`src/rtl/if_stage.sv`:
```
// Instruction-fetch stage of the RV32I core: owns the PC, drives the
// instruction-memory address and fills the IF/ID pipeline register.
module if_stage #(
    parameter int                    DATA_WIDTH = 32,
    parameter logic [DATA_WIDTH-1:0] RESET_PC   = 32'h0000_0000,
    parameter logic [DATA_WIDTH-1:0] NOP_INSTR  = 32'h0000_0013
) (
    input  logic                  clk,
    input  logic                  rst,
    input  logic                  Stall,
    input  logic [1:0]            PCSrc,
    input  logic [DATA_WIDTH-1:0] PCE,
    input  logic [DATA_WIDTH-1:0] ImmExtE,
    input  logic [DATA_WIDTH-1:0] ALUResultE,
    output logic [DATA_WIDTH-1:0] InstrAddr,
    input  logic [DATA_WIDTH-1:0] InstrRData,
    output logic [DATA_WIDTH-1:0] InstrD,
    output logic [DATA_WIDTH-1:0] PCD,
    output logic [DATA_WIDTH-1:0] PCPlus4D,
    output logic                  ValidD,
    output logic                  MisalignFault,
    output logic [31:0]           FetchCount
);

    typedef enum logic {
        RUN     = 1'b0,
        FLUSHED = 1'b1
    } state_t;

    state_t                r_state;
    logic [DATA_WIDTH-1:0] r_pc;
    logic [DATA_WIDTH-1:0] r_instr;
    logic [DATA_WIDTH-1:0] r_pcd;
    logic [DATA_WIDTH-1:0] r_pcp4;
    logic                  r_valid;
    logic                  r_fault;
    logic [31:0]           r_count;

    logic [DATA_WIDTH-1:0] w_seq;
    logic [DATA_WIDTH-1:0] w_branch;
    logic [DATA_WIDTH-1:0] w_jalr;
    logic [DATA_WIDTH-1:0] w_target;
    logic                  w_redirect;
    logic                  w_misalign;

    // Next-PC candidates and redirect decode; PCSrc=11 falls through as sequential
    always_comb begin
        w_seq      = r_pc + DATA_WIDTH'(4);
        w_branch   = PCE + ImmExtE;
        w_jalr     = ALUResultE & ~DATA_WIDTH'(1);
        w_redirect = (PCSrc == 2'b01) || (PCSrc == 2'b10);
        w_target   = (PCSrc == 2'b10) ? w_jalr : w_branch;
        w_misalign = (w_target[1:0] != 2'b00);
    end

    // PC, IF/ID register and fetch FSM; redirect beats stall, stall beats fetch
    always_ff @(posedge clk or posedge rst) begin
        if (rst) begin
            r_state <= RUN;
            r_pc    <= RESET_PC;
            r_instr <= NOP_INSTR;
            r_pcd   <= '0;
            r_pcp4  <= '0;
            r_valid <= 1'b0;
            r_fault <= 1'b0;
            r_count <= '0;
        end else if (w_redirect) begin
            // The fault is sticky, but the PC still takes the word-aligned target
            r_state <= FLUSHED;
            r_pc    <= w_target & ~DATA_WIDTH'(3);
            r_instr <= NOP_INSTR;
            r_pcd   <= '0;
            r_pcp4  <= '0;
            r_valid <= 1'b0;
            if (w_misalign) begin
                r_fault <= 1'b1;
            end
        end else if (!Stall) begin
            if (r_state == FLUSHED) begin
                r_state <= RUN;
            end
            r_pc    <= w_seq;
            r_instr <= InstrRData;
            r_pcd   <= r_pc;
            r_pcp4  <= w_seq;
            r_valid <= 1'b1;
            r_count <= r_count + 32'd1;
        end
    end

    assign InstrAddr     = r_pc;
    assign InstrD        = r_instr;
    assign PCD           = r_pcd;
    assign PCPlus4D      = r_pcp4;
    assign ValidD        = r_valid;
    assign MisalignFault = r_fault;
    assign FetchCount    = r_count;

endmodule

```
`config.mk`:
```
export PLATFORM = asap7
export DESIGN_NAME = if_stage
export DESIGN_NICKNAME = d
export VERILOG_FILES = /design/src/rtl/if_stage.sv
export SDC_FILE = /design/constraint.sdc
export NUM_CORES = 1
export LEC_CHECK = 0
export ABC_AREA = 1
export BUFFER_PORTS_ARGS = -buffer_cell BUFx2_ASAP7_75t_R
export CORE_MARGIN = 2
export CORE_UTILIZATION = 50
export CORNER = BC
export CTS_CLUSTER_SIZE = 40
export DETAILED_ROUTE_END_ITERATION = 12
export PLACE_DENSITY = 0.79
export SYNTH_ARGS = -nofsm -noshare
export SYNTH_HDL_FRONTEND = slang
export SYNTH_SLANG_ARGS = --single-unit
```
`constraint.sdc`:
```
# times in ps, capacitances in fF
create_clock -name clk -period 500 [get_ports clk]
set_clock_uncertainty 15 [all_clocks]
set_input_delay 100 -clock clk [delete_from_list [all_inputs] [get_ports clk]]
set_output_delay 100 -clock clk [all_outputs]
set_load 0.5 [all_outputs]
```
== Yosys cells after proc, flatten, opt, wreduce, memory -nomap -nowiden ==
Cells that the tools add are included.

* Flip-flop bits (word level): 162
* Logic and storage cells: 29

* Equal/unequal tests: 3
* Mux-type cells: 10
* Add/sub/neg operators: 3
* Bitwise operators: 2
* Reductions and logical operators: 4

{| class="wikitable"
|+ Operators by type and width
! cell !! count
|-
| 32-bit 2-to-1 mux || 8
|-
| 32-bit by 1-bit adder with 32-bit output (second input constant) || 1
|-
| 32-bit by 3-bit adder with 32-bit output (second input constant) || 1
|-
| 32-bit adder || 1
|-
| 2-bit AND reduction || 2
|-
| 2-bit by 1-bit equality test with 1-bit output (second input constant) || 1
|-
| 2-bit equality test (second input constant) || 1
|-
| 1-bit 2-to-1 mux || 2
|-
| 2-bit by 1-bit != test with 1-bit output (second input constant) || 1
|-
| 1-bit NOT || 2
|-
| 2-bit nonzero test || 1
|-
| 1-bit logical OR || 1
|}

== Longest topological paths before layout ==
Gate-level depths: netlist of the first run.

* Word-level depth: 4
* Mapped depth: 13
* Mapped depth without buffers: 13

== Least setup slack after synthesis of the first run ==
Ideal clock, no wire load.

* Kind: input -> register
* Start: in PCSrc[0]
* End: reg r_count[21], in the netlist FetchCount[21]
* Buffers on the path: 0
* Arrival: 256.8 ps
* Cell stages on the path: 10
* Slack: 213.5 ps
* Cells stage by stage: INVx2 -> AND2x4 -> NOR2x2 -> NAND2x2 -> INVx4 -> NAND3x2 -> NOR2x2 -> NAND2x1 -> NOR2x1 -> XOR2x2

* Longest elaborated chain between the ends: 4
* Elaborated cells on any way between the ends: 5

{| class="wikitable"
|+ RTL lines
! what !! line !! text
|-
| start: declaration || 11 || <nowiki>input logic [1:0] PCSrc,</nowiki>
|-
| 2-bit by 1-bit equality test with 1-bit output or 2-bit equality test (tied branches) || 51 || <nowiki>w_redirect = (PCSrc == 2'b01) || (PCSrc == 2'b10);</nowiki>
|-
| 1-bit logical OR * || 51 ||
|-
| 1-bit NOT (no line) * || n/a ||
|-
| 2-bit AND reduction (no line) * || n/a ||
|-
| end signal: assignment || 87 || <nowiki>r_count <= r_count + 32'd1;</nowiki>
|-
| end: declaration || 37 || <nowiki>logic [31:0] r_count;</nowiki>
|}

Every way passes the cells marked *; elsewhere a longest branch is shown, timed or not.
A chain may end at the register's enable or synchronous reset.

== Worst setup path after layout of the first run ==
Ends and elaborated chain as after synthesis.

==> metrics.md, run 1 <==
| Metric | Value |
|---|---|
| DRT antenna net count | 0 |
| Die height | 21.64 um |
| Ports | 295 |
| Post-detailed-route wirelength per cell | 2.293 um |
| DRT Wirelength | approximately 4000 um |
| CP Max Fanout | 36 |
| Post-synth top flop | DFFASRHQNx1 |
| Layout fillers | 1696 |
| Most common library cell in the layout ignoring fill and taps | BUFx2 |
| Tmin final | 336.8 ps |
| Crit start category | primary input |
| Area used by multi-input combinational logic | 82.61 um2 |
| Clock transition at path regs | 12 ps |
| Critical path, cell by cell | BUFx2 > INVx2 > AND2x4 > NOR2x2 > NAND2x2 > INVx4 > NAND3x2 > NOR2x2 > NAND2x1 > NOR2x1 > XOR2x2 |
| Setup TNS | 0 ps |
| Postcts setup bufs | 0 |
| Yosys top cell area share | 38.25% |
| Slew @ Worst Pin | 174.4 ps |
| Pleak | 0.09475 uW |
| Via count | 11780 |
| Fmax | ~3000 MHz |
| Die Area | 468.3 um2 |
| Netlist Area Pre-Place | 155.6 um2 |
| Post-CTS Resized | 0 |
| Port Buf Inserts | 291 |
| Final Max Slew Viols | 0 |
| Die W | 21.64 um |
| Clk root buf | BUFx4 |
| Clock buffer depth | 2 |
| Share of cells above drive strength 1 | 31.59% |
| Synthesized area per cell | 0.1328 um2 |
| Placed Area | roughly 190 um2 |
| Row count | 64 |
| Status | finished, final reports clean |
| Max IR drop VDD | 0.002645 V |
| Post-Synthesis Cells | 1172 |
| Largest area contributor in the netlist | DFFASRHQNx1 |
| Arr. time, crit path | 366 ps |
| Largest net degree at the start of global routing | 106 |
| Synth cell types | 43 |
| H-Tree Level Count | 4 |
| Critical path's slowest cell | NAND2x2 |
| Synthesis-to-layout area growth | 22.46% |
| CTS tree | built |
| Synth Register Bits | 157 |
| Vias in the first global route | 10790 |
| Yosys warning count | 1 |
| Max cap viols | 0 |
| Top area cells in the synthesized netlist | DFFASRHQNx1, INVx1, XOR2x2 |
| Unrepaired setup endpoints after global routing | false |
| Vias per inst | around 6.7 |
| Clk sinks | 157 |
| Largest stage delay, worst path | 39 ps |
| Cell mode on critical path | NOR2x2 |
| Finished Cell Area | roughly 190 um2 |
| Min-Delay Path Class | flip-flop to flip-flop |
| Layout Nets | 1741 |
| First-pass GRT wire length | approximately 6000 um |
| Commonest non-fill, non-tap cells in the layout | BUFx2, INVx1, DFFASRHQNx1, TIEHIx1, NAND2x1 |
| First-pass iteration count of the detailed router | 4 |
| FF/Latch Area | 59.52 um2 |
| Grt ovf | 0 |
| Initial Utilization | 51.31% |
| Antenna diodes | 0 |
| Core ar. | about 300 um2 |
| Fin crit share | 67.35% |
| Iter 0 DRT Violations | around 290 |
| Critical path class | primary input to flip-flop |
| Dpl hpwl | 3345 um |
| Crit. End Element | flip-flop |
| CP required | 529 ps |
| Max-slew headroom | around 45% |
| Hold Violations, Final | 0 |
| Cts bufs inserted | 17 |
| Asr flop ratio synth | 100.0% |
| Worst skew pair latency | ~65 ps |
| PwrDens | between 7000 and 8000 nW/um2 |
| GPL Wtd Cong | 0.5863 |
| GRT Resource Usage Total | roughly a tenth |
| DRC | 0 |
| # setup viols final | 0 |
| Sequential share of the synthesized area | about two fifths |
| Hold Buf Count CTS | 0 |
[worst max-delay path: cells and delay by family]
family	cells	cell delay [ps]
and+or+nand+nor	7	171
buffers and inverters	3	57
xor gates and xnor gates	1	25
[layer usage]
metal  wire length, um  GRT usage, %  vias to the layer above
M1                   -             -                     4487
M2                1440         23.19                     6336
M3                1809         19.32                      803
M4                 512         4.006                      158
M5                 248         3.795                        0
M6                   0             0                        0
M7                   0             0                        -
[stage by stage]
step           std cells  total power, uW  util, %  worst slack, ps  hold slack [ps]
2_1_floorplan       1329            842.9        -            177.2            22.03
3_3_place_gp        1716            987.7    61.09            104.5            23.30
3_5_place_dp        1716            993.3    61.09            107.0            23.50
4_1_cts             1748             1419    62.73            167.4            23.69
5_1_grt             1749             1463    62.84            155.7            24.99
6_report            1749             1415    62.84            163.2            23.62
[registers in the layout (all words and copies together) (netlist names)]
register,flops
PCPlus4D,30
MisalignFault,1
InstrD,32
PCD,31
FetchCount,32
ValidD,1
InstrAddr,30
[cell type report]
| cell class | count | area share [%] |
|---|---|---|
| Inverter | 237 | 5.532 |
| Timing Repair Buffer | 298 | 11.67 |
| Sequential cell | 157 | 31.23 |
| Multi-Input combinational cell | 738 | 43.35 |
| Tap cell | 128 | 1.959 |
| Clock inverter | 11 | 0.5203 |
| Tie cell | 159 | 3.650 |
| Clock buffer | 21 | 2.089 |
[where the power goes]
group	switching, uW	internal (uW)
logic	284	229
registers	42.4	431
clock network	194	235
[synth_stat cells, drive strengths merged, types with 19 or more instances]
master     count
NOR2         100
AND3          37
OAI21         74
INV          237
NAND2        107
OA21          19
XOR2          63
AND2          45
BUF           38
AOI21         76
AO21          62
AO22          65
DFFASRHQN    157
[path summary, 6_finish.rpt]
kind / cells after the start / endpoint / slack, ps / start
min in group asynchronous: 2 / InstrD[24] / 38 / rst
setup / recovery: 11 / FetchCount[21] / 163 / PCSrc[0]
max in group asynchronous: 4 / PCD[1] / 316 / rst
hold / removal: 1 / PCD[28] / 24 / PCD[28]
setup reg to reg: 12 / InstrAddr[26] / 216 / InstrAddr[2]
hold reg to reg: 1 / PCD[28] / 24 / PCD[28]
[cells by family (layout without fill, tap and decap cells)]
group,Yosys count,after routing,share of synthesized area (%)
compound gates,330,330,24.63
xor+xnor,80,80,8.273
buf+inv,275,567,8.611
flops,157,157,38.25
other cells,2,159,0.05622
simple gates,328,328,20.18
Power figures use the tool's default switching activity.
==> run 2, diff against run 1 <==
Clock period 500 ps to 300 ps, I/O delays scaled along.
==> run 2 against run 1 <==
Against the previous run:
- worst hold slack got worse by 18 ps
- sequential power is 67% higher
- count of clock-buffer cells in the layout grew 1
- combinational power grew 71%
- via count rose by 3.8%
- final area is 2.5% higher
- global-route usage up 0.37 points
- setup slack worse by 140 ps
- power up 70%
- critical path type is now flip-flop to flip-flop
==> metrics.md, run 2 (synthesis gave the netlist of run 1 again) <==
| Metric | Value |
|---|---|
| Status | finished, final reports clean |
| Start point of the critical path | InstrAddr[3] |
| Layout Nets | 1797 (+3.2%) |
| Hold Buf Count CTS | 43 (+43) |
| Critical path class | flip-flop to flip-flop |
| H-Tree Level Count | 4 (unchanged) |
| Slew @ Worst Pin | 136.6 ps (-37.79 ps) |
| WL M2 | 1443 um (+0.21%) |
| GRT M3 Usage | 20.95% (+1.6 points) |
| Max-slew headroom | 57.30% (+12 points) |
| Max IR drop VDD | 0.005547 V (+110%) |
| Post-detailed-route wirelength per cell | 2.291 um (about the same) |
| Postcts setup bufs | 0 (unchanged) |
| Largest net degree at the start of global routing | 82 (-23%) |
| Ports | 295 (unchanged) |
| Final Max Slew Viols | 0 (unchanged) |
| Cts bufs inserted | 17 (unchanged) |
| Worst skew pair latency | 63 ps (about the same) |
| Post-CTS Resized | 0 (unchanged) |
| Min-Delay Path Class | primary input to flip-flop |
| DRC | 0 (unchanged) |
| Pleak | 0.09779 uW (+3.2%) |
| Commonest non-fill, non-tap cells in the layout | BUFx2, INVx1, DFFASRHQNx1, TIEHIx1, NAND2x1 |
| Vias in the first global route | 11190 (+3.7%) |
| Clk root buf | BUFx4 |
| Grt ovf | 0 (unchanged) |
| CP Capture Point | InstrAddr[26] |
| # setup viols final | 0 (unchanged) |
| R2R setup slack | 26 ps (-190 ps) |
| Dpl hpwl | 3438 um (+2.8%) |
| Unrepaired setup endpoints after global routing | false |
| First-pass iteration count of the detailed router | 4 (unchanged) |
| Vias per inst | 6.783 (+0.67%) |
| Grt M4 use | 4.115% (+0.11 points) |
| Share of cells above drive strength 1 | 33.83% (+2.2 points) |
| Hold Violations, Final | 0 (unchanged) |
| GRT Resource Usage Total | 10.60% (+0.37 points) |
| Iter 0 DRT Violations | 211 (-26%) |
| DRT Wirelength | 4133 um (+3.1%) |
| First-pass GRT wire length | 6226 um (+3.9%) |
| GR peak layer | M2 |
| Final Util | 64.43% (+1.6 points) |
| Antenna diodes | 0 (unchanged) |
| CTS tree | built |
| Core ar. | 303.3 um2 (unchanged) |
| Layout fillers | 1615 (-4.8%) |
| Row count | 64 (unchanged) |
| Die W | 21.64 um (unchanged) |
| Fmax | approximately 3600 MHz |
| Die Area | 468.3 um2 (unchanged) |
| FF/Latch Area | 59.52 um2 (unchanged) |
| Routing usage on M2 | 23.47% (+0.28 points) |
| CP required | 342 ps (-187 ps) |
| Area used by multi-input combinational logic | 82.61 um2 (unchanged) |
| Reg2reg start | InstrAddr[3] |
| GPL Wtd Cong | 0.5821 (-0.72%) |
| Tmin final | 274.5 ps |
| Detail Route M4 WL | 541 um (+5.7%) |
| Clock buffer depth | 2 (unchanged) |
| Port Buf Inserts | 291 (unchanged) |
| Most common library cell in the layout ignoring fill and taps | BUFx2 |
| Clock transition at path regs | 13 ps (about the same) |
| Initial Utilization | 51.31% (unchanged) |
| Worst reg2reg endpoint | InstrAddr[26] |
| Max cap viols | 0 (unchanged) |
| Synthesis-to-layout area growth | 25.57% |
| Clk sinks | 157 (unchanged) |
| Crit start category | flip-flop |
| R2R depth | 12 (unchanged) |
| PwrDens | 12330 nW/um2 (+66%) |
| Setup TNS | 0 ps (unchanged) |
| DRT antenna net count | 0 (unchanged) |
| Via count | 12240 (+3.8%) |
| Arr. time, crit path | 317 ps (-50 ps) |
| Final total power | 2409 uW (+70%) |
| CP Max Fanout | 11 (-69%) |
| M3 routed WL | 1930 um (+6.7%) |
| Crit. End Element | flip-flop |
| Fin crit share | 91.50% |
| Die height | 21.64 um (unchanged) |
run 2: cell count changes in the layout (fill, tap and decap cells not counted), sizes merged:
cell and delta:
BUF +57, CKINVDC +2, INV -4
run 2: per-layer routing:
metal / vias up / share of wire, %
M7: - / 0
M6: 0 / 0
M5: 2 / 5.3
M4: 172 / 13
M3: 927 / 47
M2: 6536 / 35
M1: 4599 / -
run 2: power by group:
part / internal, uW / switching [uW] / total, uW
clock network: 422 / 320 / 743
logic: 395 / 483 / 878
registers: 718 / 70.8 / 789
total: 1530 / 874 / 2410
run 2: area by class of cell:
type	count	share of cell area (%)
clock inverters	9	0.6641
multi-input cells	738	42.28
tie cells	159	3.559
clock buffers	22	2.209
flip-flops and latches	157	30.46
well taps	128	1.910
repair buffers	354	13.53
inverters	237	5.395
run 2: worst min path at each step:
stage,startpoint,to,depth (start not counted)
global placement,PCD[30],PCD[30],1
global route,ALUResultE[10],InstrAddr[10],3
finish,ALUResultE[10],InstrAddr[10],3
CTS,rst,FetchCount[21],2
floorplan,PCD[28],PCD[28],1
detailed placement,PCD[28],PCD[28],1
run 2: stage by stage:
stage | setup WS (ps) | hold WS (ps) | instances | area (um2)
6_report | 25.51 | 6.110 | 1804 | 195.4
5_1_grt | 16.85 | 3.536 | 1804 | 195.4
4_1_cts | 28.59 | 1.081 | 1803 | 195.3
3_5_place_dp | 16.83 | 23.67 | 1729 | 186.6
3_3_place_gp | 19.92 | 23.42 | 1729 | 186.6
2_1_floorplan | 17.22 | 22.03 | 1329 | 162.5
run 2: critical path: stages, from the launching register on:
cell and delay, ps:
DFFASRHQNx1 55, NOR2x2 14, AND3x4 23, INVx3 8, NOR2x2 14, NAND2x2 17
NOR2x2 28, NAND2x1 28, NOR2x1 15, AOI21x1 12, NOR2x1 13, NOR2x1 12
OAI21x1 9
